`config.mk`:
```
export PLATFORM = asap7
export DESIGN_NAME = prenc_rr
export DESIGN_NICKNAME = d
export VERILOG_FILES = /design/src/rtl/prenc_rr.sv
export SDC_FILE = /design/constraint.sdc
export NUM_CORES = 1
export LEC_CHECK = 0
export BUFFER_PORTS_ARGS = -buffer_cell BUFx2_ASAP7_75t_R
export CORE_MARGIN = 1.5
export CORE_UTILIZATION = 53
export CORNER = BC
export DETAILED_ROUTE_END_ITERATION = 10
export GPL_ROUTABILITY_DRIVEN = 0
export GPL_TIMING_DRIVEN = 0
export PLACE_DENSITY = 0.83
export SYNTH_ARGS = -nofsm -noshare
export SYNTH_HDL_FRONTEND = slang
export SYNTH_SLANG_ARGS = --single-unit
```
`constraint.sdc`:
```
# times in ps, capacitances in fF
create_clock -name clk -period 300 [get_ports clk]
set_input_delay 15 -clock clk [delete_from_list [all_inputs] [get_ports clk]]
set_output_delay 15 -clock clk [all_outputs]
set_load 2 [all_outputs]
```
`src/rtl/prenc_rr.sv`:
```
// prenc_rr: registered N-way priority encoder with optional round-robin and valid/ack hold
module prenc_rr #(
  parameter int N = 8,
  localparam int W = (N > 2) ? $clog2(N) : 1
) (
  input  logic         clk,
  input  logic         rst_n,
  input  logic [N-1:0] A,
  input  logic         Mode,
  input  logic         Ack,
  output logic [W-1:0] Y,
  output logic [N-1:0] Grant,
  output logic         Valid,
  output logic         Idle
);
  logic [W-1:0]   r_y, r_ptr;
  logic [N-1:0]   r_grant;
  logic           r_valid;
  logic           w_load, w_ack, w_hit;
  logic [W-1:0]   w_dec, w_start, w_win;
  logic [W:0]     w_p;
  logic [2*N-1:0] w_dbl;
  assign w_ack   = r_valid && Ack;
  assign w_load  = !r_valid || Ack;
  assign w_hit   = |A;
  assign w_dec   = (r_y == '0) ? W'(N - 1) : r_y - 1'b1;
  assign w_start = !Mode ? W'(N - 1) : (w_ack ? w_dec : r_ptr);
  assign w_dbl   = {A, A};
  // Scan from lowest to highest priority so the nearest set bit below the start wins
  always_comb begin
    w_p = '0;
    w_win = '0;
    for (int j = N - 1; j >= 0; j--) begin
      w_p = {1'b0, w_start} + (W+1)'(N - j);
      if (w_dbl[w_p]) w_win = W'(w_p >= (W+1)'(N) ? w_p - (W+1)'(N) : w_p);
    end
  end
  always_ff @(posedge clk or negedge rst_n) begin
    if (!rst_n) begin
      r_y     <= '0;
      r_grant <= '0;
      r_valid <= 1'b0;
      r_ptr   <= W'(N - 1);
    end else begin
      if (w_ack && Mode) r_ptr <= w_dec;
      if (w_load) begin
        r_valid <= w_hit;
        r_y     <= w_hit ? w_win : '0;
        r_grant <= w_hit ? {{(N-1){1'b0}}, 1'b1} << w_win : '0;
      end
    end
  end
  assign Y     = r_y;
  assign Grant = r_grant;
  assign Valid = r_valid;
  assign Idle  = !r_valid;
endmodule
```
==> results.md, run 1 <==
- Outcome: finished, violations left
- Violated checks: setup timing
- Core Area: 46.66 µm²
- RSZ-0062 raised after global routing: yes
- Pwr dens: 27970 nW/µm²
- CTS tree: built
- Worst Path Required: 323 ps
- Number of I/O port buffers: 23
- Post-Syn Instances: 208
- Final total power: 940.3 µW
- Routed via count: 2483
- Area Overhead vs Synth: 31.54%
- GRT Util Overall: 0.07770
- CTS sink cnt: 15
- Commonest cells post-synth: OR3x1 (21), AND3x1 (16), OA21x2 (16), DFFASRHQNx1 (15), INVx1 (15)
- Yosys warns: 1
- Later-pin clock latency in the skew report: 33 ps
- WL M3: 336 µm
- #FFs+latches synth: 15
- Yosys top cell area share: 0.2225
- Tightest hold margin: 4.862 ps
- First-pass GRT wire length: 1.031 mm
- DR WL M4: 70 µm
- CTS clk-pin slew, worst paths: 22 ps
- Cell Area, Placed: 29.57 µm²
- Worst R2R End: Grant[0]
- Area leader, netlist: DFFASRHQNx1
- Starting density of the core: 0.5478
- Remaining DRCs: 0
- Initial DRC Count: 53
- Layout net count: 290
- # IOs: 25
- Total grt overflow: 0
- Leakage: 0.02174 µW
- Clock root cell: BUFx2
- WP data arrival: 344 ps
- Worst IR Drop VDD: 5632 µV
- Critical path class: flip-flop to flip-flop
- Async S/R FF share, synth: 1.000
- Die height: 9.944 µm
- Filler instances: 230
- Worst-Margin Slew: 49.28 ps
- Vias in the first global route: 2222
- Max_cap viols: 0
- Wire per inst: 1.985 µm
- Reg-to-reg slack, setup: -21 ps
- Register Area: 5.686 µm²
- M2 wire length: 221 µm
- DR pass1 iterations: 3
- Skew final: 2.616 ps
- Worst-path fanout max: 8
- Largest net degree at the start of global routing: 13
- Vias/cell: 7.593
- Hold Vio Cnt, Final: 0
- Setup crit start kind: flip-flop
- Die area: 98.88 µm²
- Final Setup Violations: 10
- Final period util: 1.069
- Yosys cell types: 40
- Design area: 33.62 µm²
- Top cells by area, synth: DFFASRHQNx1 (22%), OR3x1 (7.2%), OA21x2 (6.4%)
- CTS H-tree depth: 1
- Routed WL: 649 µm
- Slew Viols, Final: 0
- N_diodes: 0
- Top_reg_cell synth: DFFASRHQNx1
- Die X: 9.944 µm
- Worst Setup EP: Grant[0]
- Setup crit end kind: flip-flop
- R2r startpoint: Y[1]
- Post-route setup slack: -20.83 ps
- Minimum clock period: 320.8 ps
- Highest Clock Rate: 3.117 GHz
- FP Rows: 25
- CTS Buf Count: 3
- Crit. Startpoint: Y[1]
- Most common cell in the synthesized netlist: OR3x1
- Multi-input gate area: 18.81 µm²
- Sequential cell area fraction in the yosys report: 0.2225
- Max_slew headroom: 0.8460
- Clock Tree Buf Depth: 2
- HP Class: primary input to flip-flop
- Final ANT Viol Nets: 0
- Reg2Reg Depth: 10
- Syn Std Cell Area: 25.56 µm²
- Fraction of layout cells with a size suffix above 1: 0.4982
- Final HPWL DP: 441.4 µm
- Syn Area/Cell: 0.1229 µm²
## area by class of cell
cell class / count / area share
buffer: 8 / 0.03426
clock buffer: 4 / 0.01344
inverter: 18 / 0.02602
multi-input combinational: 164 / 0.5594
sequential: 15 / 0.1691
tap: 50 / 0.04337
tie: 15 / 0.01951
timing repair buffer: 53 / 0.1349
## cells in the final DEF (no fill, tap or decap), types with 5 or more instances in the layout
| cell type | netlist | layout |
|---|---|---|
| BUFx2 | 3 | 31 |
| BUFx3 | 4 | 22 |
| OR3x1 | 21 | 17 |
| OA21x2 | 16 | 16 |
| DFFASRHQNx1 | 15 | 15 |
| TIEHIx1 | 1 | 15 |
| INVx1 | 15 | 14 |
| AND3x1 | 16 | 14 |
| OA211x2 | 11 | 11 |
| BUFx6f | 4 | 10 |
| NAND2x1 | 11 | 10 |
| AO21x1 | 13 | 9 |
| AO32x1 | 8 | 8 |
| AND2x2 | 7 | 7 |
| OR3x2 | 1 | 5 |
| AND4x1 | 5 | 5 |
| OR2x2 | 5 | 5 |
| AOI21x1 | 5 | 5 |
## registers in the layout (all words and copies together) (netlist names)
signal,flops
Grant,8
Valid,1
Y,3
r_ptr,3
## metal layers
layer,vias to the layer above,global-route usage,share of wire
M1,908,-,-
M2,1337,0.1670,0.34
M3,209,0.1706,0.52
M4,29,0.01602,0.11
M5,0,0.01830,0.031
M6,0,0,0
M7,-,0,0
## cells by family (layout without fill, tap and decap cells)
group / after synthesis / in the layout / synth area share
and+or+nand+nor: 88 / 88 / 0.3371
xor gates and xnor gates: 4 / 4 / 0.02510
buffers and inverters: 29 / 83 / 0.07872
other: 1 / 15 / 0.001711
DFF: 15 / 15 / 0.2225
AOI/OAI and AO/OA: 71 / 72 / 0.3349
## critical path, cell delays in order (launching register included)
cell and delay [ps]:
DFFASRHQNx1 53, XOR2x2 24, OR3x2 26, AND3x4 24
OA211x2 30, OR4x2 33, OA211x2 30, OA21x2 18
OR4x1 31, NAND3x1 17, AO32x1 22
## power breakdown
group          total, µW  internal [µW]  switching, µW
sequential           123            105           17.3
clock               62.7           35.9           26.7
combinational        755            383            372
## worst min path at each step
| stage | startpoint | end | slack (ps) | cells past startpoint |
|---|---|---|---|---|
| final | Mode | r_ptr[1] | 5 | 3 |
| after global routing | Mode | r_ptr[1] | 5 | 3 |
| after CTS | Mode | r_ptr[1] | 5 | 3 |
| after detailed placement | rst_n | Y[2] | 21 | 1 |
| after global placement | rst_n | Y[2] | 21 | 1 |
| after floorplan | rst_n | r_ptr[0] | -11 | 0 |
## per-stage QoR
step	cells	utilization	TNS, ps	setup WS (ps)
finish	327	0.7206	-159.6	-20.83
floorplan	222	-	-153.3	-19.02
CTS	321	0.7075	-117.1	-18.10
global placement	295	0.6338	-312.0	-34.65
detailed placement	295	0.6338	-304.5	-33.21
global route	327	0.7206	-204.2	-23.31
## what timing repair did
item                                   CTS  global route
hold buffers                             4             0
cloned                                   1             0
endpoints found under the hold margin   15             0
setup endpoints to repair               11            11
pin swaps                               28            11
gates resized for setup                 21             3
setup buffers                           20             6
Power figures use the tool's default switching activity.
==> run 2, diff against run 1 <==
--- a/config.mk
+++ b/config.mk
@@ -7,12 +7,11 @@
 export LEC_CHECK = 0
 export BUFFER_PORTS_ARGS = -buffer_cell BUFx2_ASAP7_75t_R
 export CORE_MARGIN = 1.5
-export CORE_UTILIZATION = 53
+export CORE_UTILIZATION = 63
 export CORNER = BC
 export DETAILED_ROUTE_END_ITERATION = 10
 export GPL_ROUTABILITY_DRIVEN = 0
-export GPL_TIMING_DRIVEN = 0
-export PLACE_DENSITY = 0.83
+export PLACE_DENSITY = 0.92
 export SYNTH_ARGS = -nofsm -noshare
 export SYNTH_HDL_FRONTEND = slang
 export SYNTH_SLANG_ARGS = --single-unit
==> constraint.sdc (replaced) <==
# times in ps, capacitances in fF
create_clock -name clk -period 390 [get_ports clk]
set_input_delay 19.5 -clock clk [delete_from_list [all_inputs] [get_ports clk]]
set_output_delay 19.5 -clock clk [all_outputs]
set_load 2 [all_outputs]
==> run 2 against run 1 <==
  * The flow now finishes without violations
  * Sequential cell count stayed put
  * Register-to-register slack better by 59 ps
  * Clock power is 48% lower
  * Wire length is 19% lower
  * Die area is 11% lower
  * Critical endpoint is now Grant[4]
  * Largest cell class unchanged
  * Highest routed layer unchanged
==> results.md, run 2 (synthesized netlist as in run 1, its figures left out) <==
- DR WL M4: 62 µm (-11%)
- Pint: 320.5 µW (-39%)
- Leakage: 0.01653 µW (-24%)
- Slew Viols, Final: 0 (unchanged)
- Multi-input gate area: 17.82 µm² (-5.3%)
- Total grt overflow: 0 (unchanged)
- Remaining DRCs: 0 (unchanged)
- GRT Util Overall: 0.07240 (-0.005300)
- Commonest non-fill, non-tap cell in the layout: BUFx2
- Wire per inst: 1.840 µm (-7.3%)
- Final ANT Viol Nets: 0 (unchanged)
- Worst-Margin Slew: 108.1 ps (+58.83 ps)
- Starting density of the core: 0.6514 (+0.1036)
- Largest stage delay, worst path: 66 ps (+14 ps)
- Final Setup Violations: 0 (-10)
- FP Rows: 23 (-8.0%)
- Worst IR Drop VDD: 5196 µV (-7.8%)
- N_diodes: 0 (unchanged)
- Pwr dens: 21180 nW/µm² (-24%)
- Final setup TNS: 0 ps (+159.6 ps)
- Hold Vio Cnt, Final: 0 (unchanged)
- Vias/cell: 7.669 (+1.0%)
- Max_cap viols: 0 (unchanged)
- Largest register FFs: 8 (unchanged)
- Layout net count: 254 (-12%)
- CTS tree: built
- CP max-delay cell: DFFASRHQNx1
- Outcome: finished, final reports clean
- HP Class: primary input to asynchronous set/reset pin
- Place WS: 46.29 ps (+79.50 ps)
- Clock root cell: BUFx2
- Critical Path Stages: 10 (unchanged)
- Critical path buffer and inverter count: 1 (+1)
- Post-CTS Setup Inserts: 0 (-100%)
- RSZ-0062 raised after global routing: no
- Crit-path cells: INVx4 > AND4x1 > OA21x2 > NOR3x1 > OR4x2 > OA211x2 > OA21x2 > OR4x1 > NAND3x1 > AO32x1
- NetSw: 284.4 µW (-32%)
- Cell Area, Placed: 28.20 µm² (-4.6%)
- Max_slew headroom: 0.6622 (-0.1838)
- Most used cell, CP: OA21x2
- DR pass1 iterations: 4 (+1)
- Post-route setup slack: 37.91 ps (+58.75 ps)
- Seq pwr share: 0.158 (+0.028)
- Highest Clock Rate: 2.840 GHz (-8.9%)
- Design area: 28.56 µm² (-15%)
- Die height: 9.369 µm (-5.8%)
- Reg2Reg Depth: 10 (unchanged)
- Vias in the first global route: 1921 (-14%)
- CTS Buf Count: 3 (unchanged)
- First-pass GRT wire length: 841 µm (-18%)
- Minimum clock period: 352.1 ps (+31.25 ps)
- Worst Path Required: 410 ps (+87 ps)
- Later-pin clock latency in the skew report: 32 ps (about the same)
- Core Area: 39.23 µm² (-16%)
- Die X: 9.369 µm (-5.8%)
- Cell class contributing the biggest share of worst-path delay: simple AND/OR/NAND/NOR gates
- Filler instances: 201 (-13%)
- Final core occ: 0.7280 (+0.007357)
- Register Area: 5.686 µm² (unchanged)
- Fraction of layout cells with a size suffix above 1: 0.3651 (-0.1330)
- Clock Tree Buf Depth: 2 (unchanged)
- Sw Share: 0.4702 (+0.02818)
- Clock share of power: 0.054 (-0.013)
- M2 wire length: 177 µm (-20%)
- Most frequent cells in the layout: BUFx2 (29), OR3x1 (21), AND3x1 (16), OA21x2 (16)
- Final HPWL DP: 433.8 µm (-1.7%)
- Setup crit start kind: flip-flop
- Routed via count: 2201 (-11%)
- Initial DRC Count: 29 (-45%)
- WL M3: 282 µm (-16%)
- Largest net degree at the start of global routing: 20 (+7)
- WP data arrival: 372 ps (+28 ps)
- # IOs: 25 (unchanged)
- Critical path class: flip-flop to flip-flop
- Area Overhead vs Synth: 11.75%
- Routed WL: 528 µm (-19%)
- CTS sink cnt: 15 (unchanged)
- CTS H-tree depth: 1 (unchanged)
- Final period util: 0.9028 (-0.1667)
- Worst-path fanout max: 10 (+2)
- Combinational group share of total power: 0.789 (-0.014)
- CTS clk-pin slew, worst paths: 19 ps (-3 ps)
- Skew final: 2.368 ps (-0.2486 ps)
- Die area: 87.78 µm² (-11%)
- Number of I/O port buffers: 24 (+4.3%)
- Setup crit end kind: flip-flop
## run 2: cell count changes in the layout (fill, tap and decap cells not counted), sizes merged
cell,before,now
BUF,65,30
OAI22,3,2
## run 2: power groups by stage
stage          clock [µW]  sequential, µW  combinational [µW]
6_report             32.4            95.5                 477
3_3_place_gp            0            96.5                 468
3_5_place_dp            0            97.1                 474
4_1_cts              32.1            95.4                 474
5_1_grt              34.0            96.4                 494
2_1_floorplan           0            95.1                 426
## run 2: layout make-up
cell class,count,area share
clock buffer,4,0.01021
timing repair buffer,26,0.06687
tie,15,0.02297
sequential,15,0.1991
multi-input combinational,163,0.6238
inverter,18,0.03012
tap,46,0.04696
## run 2: per-stage QoR
| step | instances | hold WS [ps] | power (µW) |
|---|---|---|---|
| global placement | 282 | 25.05 | 564.7 |
| detailed placement | 282 | 25.58 | 570.6 |
| floorplan | 222 | -6.292 | 521.0 |
| global route | 287 | 2.631 | 624.6 |
| CTS | 287 | 3.022 | 602.0 |
| finish | 287 | 2.265 | 604.9 |
## run 2: per-layer routing
layer | vias up | global-route usage | share of wire
M1 | 834 | - | -
M2 | 1177 | 0.1557 | 0.34
M3 | 176 | 0.1601 | 0.53
M4 | 14 | 0.01910 | 0.12
M5 | 0 | 0.01159 | 0.011
M6 | 0 | 0 | 0
M7 | - | 0 | 0
## run 2: path summary, 6_finish.rpt
check                               from  slack [ps]        to
worst max-delay path               Valid          38  Grant[4]
worst min-delay path               rst_n           2      Y[0]
worst max register to register     Valid          38  Grant[4]
worst min register to register  r_ptr[1]          41  r_ptr[1]
max in group asynchronous          rst_n         358  r_ptr[2]
min in group clk                    Mode          19  r_ptr[1]
## run 2: timing repair
item / CTS / global route
gates resized for setup: 0 / 0
hold buffers: 1 / 0
hold endpoints to repair: 15 / 0
==> run 3, diff against run 2 <==
--- a/config.mk
+++ b/config.mk
@@ -11,7 +11,7 @@
 export CORNER = BC
 export DETAILED_ROUTE_END_ITERATION = 10
 export GPL_ROUTABILITY_DRIVEN = 0
-export PLACE_DENSITY = 0.92
+export PLACE_DENSITY = 0.83
 export SYNTH_ARGS = -nofsm -noshare
 export SYNTH_HDL_FRONTEND = slang
 export SYNTH_SLANG_ARGS = --single-unit
==> run 3 against run 2 <==
  * Power up 2.9%
  * Clock-buffer cell count unchanged
  * Worst setup slack better by 5.1 ps
  * Clock skew up 0.31 ps
  * Die area unchanged
  * Sequential share of layout area down 0.11 points
  * Critical path depth unchanged
  * Cell area up 0.56%
==> results.md, run 3 (synthesized netlist as in run 1, its figures left out) <==
- R2r startpoint: Valid
- Final ANT Viol Nets: 0 (unchanged)
- Hold Vio Cnt, Final: 0 (unchanged)
- Post-route setup slack: 43.04 ps (+5.128 ps)
- Leakage: 0.01672 µW (+1.1%)
- Clock share of power: 0.077 (+0.023)
- Layout net count: 254 (unchanged)
- Vias/cell: 7.477 (-2.5%)
- HP Class: primary input to asynchronous set/reset pin
- Die area: 87.78 µm² (unchanged)
- Initial DRC Count: 52 (+79%)
- Highest Clock Rate: 2.882 GHz (+1.5%)
- RSZ-0062 raised after global routing: no
- Area Overhead vs Synth: 12.38%
- Outcome: finished, final reports clean
- CTS clk-pin slew, worst paths: 22 ps (+3 ps)
- # IOs: 25 (unchanged)
- Worst-Margin Slew: 109.5 ps (+1.350 ps)
- Fraction of layout cells with a size suffix above 1: 0.3651 (unchanged)
- Most frequent cells in the layout: BUFx2 (28), OR3x1 (21), AND3x1 (16), OA21x2 (16)
- Number of I/O port buffers: 24 (unchanged)
- Commonest non-fill, non-tap cell in the layout: BUFx2
- Routed via count: 2146 (-2.5%)
- Core Area: 39.23 µm² (unchanged)
- CTS sink cnt: 15 (unchanged)
- DR pass1 iterations: 4 (unchanged)
- Minimum clock period: 347.0 ps (-5.128 ps)
- WP data arrival: 368 ps (-4 ps)
- Starting density of the core: 0.6514 (unchanged)
- Max_slew headroom: 0.6580 (-0.004217)
- Later-pin clock latency in the skew report: 33 ps (about the same)
- Worst Path Required: 411 ps (about the same)
- Slew Viols, Final: 0 (unchanged)
- Final HPWL DP: 436.7 µm (+0.67%)
- Multi-input gate area: 17.82 µm² (unchanged)
- Max_cap viols: 0 (unchanged)
- Remaining DRCs: 0 (unchanged)
- Die height: 9.369 µm (unchanged)
- Skew final: 2.681 ps (+0.3134 ps)
- Routed WL: 545 µm (+3.2%)
- Setup crit start kind: flip-flop
- N_diodes: 0 (unchanged)
- Largest register FFs: 8 (unchanged)
- Final period util: 0.8896 (-0.01315)
- Worst IR Drop VDD: 5465 µV (+5.2%)
- Die X: 9.369 µm (unchanged)
- Wire per inst: 1.899 µm (+3.2%)
- Setup crit end kind: flip-flop
- CTS Buf Count: 3 (unchanged)
- Critical path class: flip-flop to flip-flop
- Place WS: 49.23 ps (+2.932 ps)
- Sw Share: 0.4625 (-0.007657)
- Worst-path fanout max: 10 (unchanged)
- Final total power: 622.1 µW (+2.9%)
- First-pass GRT wire length: 900 µm (+7.0%)
- Tightest hold margin: 0.7965 ps (-1.469 ps)
- Clock root cell: BUFx2
- Filler instances: 219 (+9.0%)
- GRT Util Overall: 0.07681 (+0.004414)
- Seq pwr share: 0.153 (-0.005)
- NetSw: 287.7 µW (+1.2%)
- CTS tree: built
- Final setup TNS: 0 ps (unchanged)
- CTS H-tree depth: 1 (unchanged)
- Combinational group share of total power: 0.770 (-0.019)
- Vias in the first global route: 1929 (+0.42%)
- Register Area: 5.686 µm² (unchanged)
- Crit. Startpoint: Valid
- Post-CTS Setup Inserts: 0 (unchanged)
- Total grt overflow: 0 (unchanged)
- Largest net degree at the start of global routing: 20 (unchanged)
- FP Rows: 23 (unchanged)
- Final core occ: 0.7321 (+0.004088)
- Pwr dens: 21660 nW/µm² (+2.3%)
- Final Setup Violations: 0 (unchanged)
- Pint: 334.4 µW (+4.3%)
- Clock Tree Buf Depth: 2 (unchanged)
## run 3: changes by cell type in the layout (fill, tap and decap cells not counted)
cell	previous run	this run
BUFx2	29	28
BUFx12	0	1
## run 3: timing repair
action	in CTS	in global routing
gates resized for setup	0	0
hold buffers	1	0
hold endpoints to repair	15	0
## run 3: metal layers
layer  GRT usage  up-vias  wire length [µm]
M7             0        -                 0
M6             0        0                 0
M5      0.009662        0                 6
M4       0.02701       11                69
M3        0.1597      164               274
M2        0.1733     1137               194
M1             -      834                 -
## run 3: through the flow
stage,cells,instance area [µm²]
floorplan,222,26.17
global placement,282,28.20
detailed placement,282,28.20
CTS,287,28.72
global route,287,28.72
finish,287,28.72
## run 3: area by class of cell
class                           instances  share of cell area
Clock buffer                            4             0.01574
Inverter                               18             0.02995
Multi-Input combinational cell        163              0.6203
Sequential cell                        15              0.1980
Tap cell                               46             0.04670
Tie cell                               15             0.02284
Timing Repair Buffer                   26             0.06650
## run 3: power by group through the flow
stage / registers (µW) / logic [µW] / clock network [µW]
after floorplan: 95.1 / 426 / 0
after global placement: 96.4 / 471 / 0
after detailed placement: 97.0 / 473 / 0
after CTS: 95.4 / 475 / 47.3
after global routing: 96.5 / 497 / 49.3
final: 95.4 / 479 / 48.0
## run 3: critical path, stage by stage, from the launching register on
cell and delay, ps:
DFFASRHQNx1 67, INVx4 13, AND4x1 46, OA21x2 29, NOR3x1 15, OR4x2 41
OA211x2 33, OA21x2 17, OR4x1 31, NAND3x1 18, AO32x1 21
## run 3: worst paths after layout
path,endpoint,slack (ps),cells past startpoint
worst max-delay path,Grant[2],43,10
worst min-delay path,Y[2],0.8,2
worst max register to register,Grant[2],43,10
worst min register to register,r_ptr[1],41,1
max in group asynchronous,r_ptr[0],361,2
min in group clk,r_ptr[1],22,3
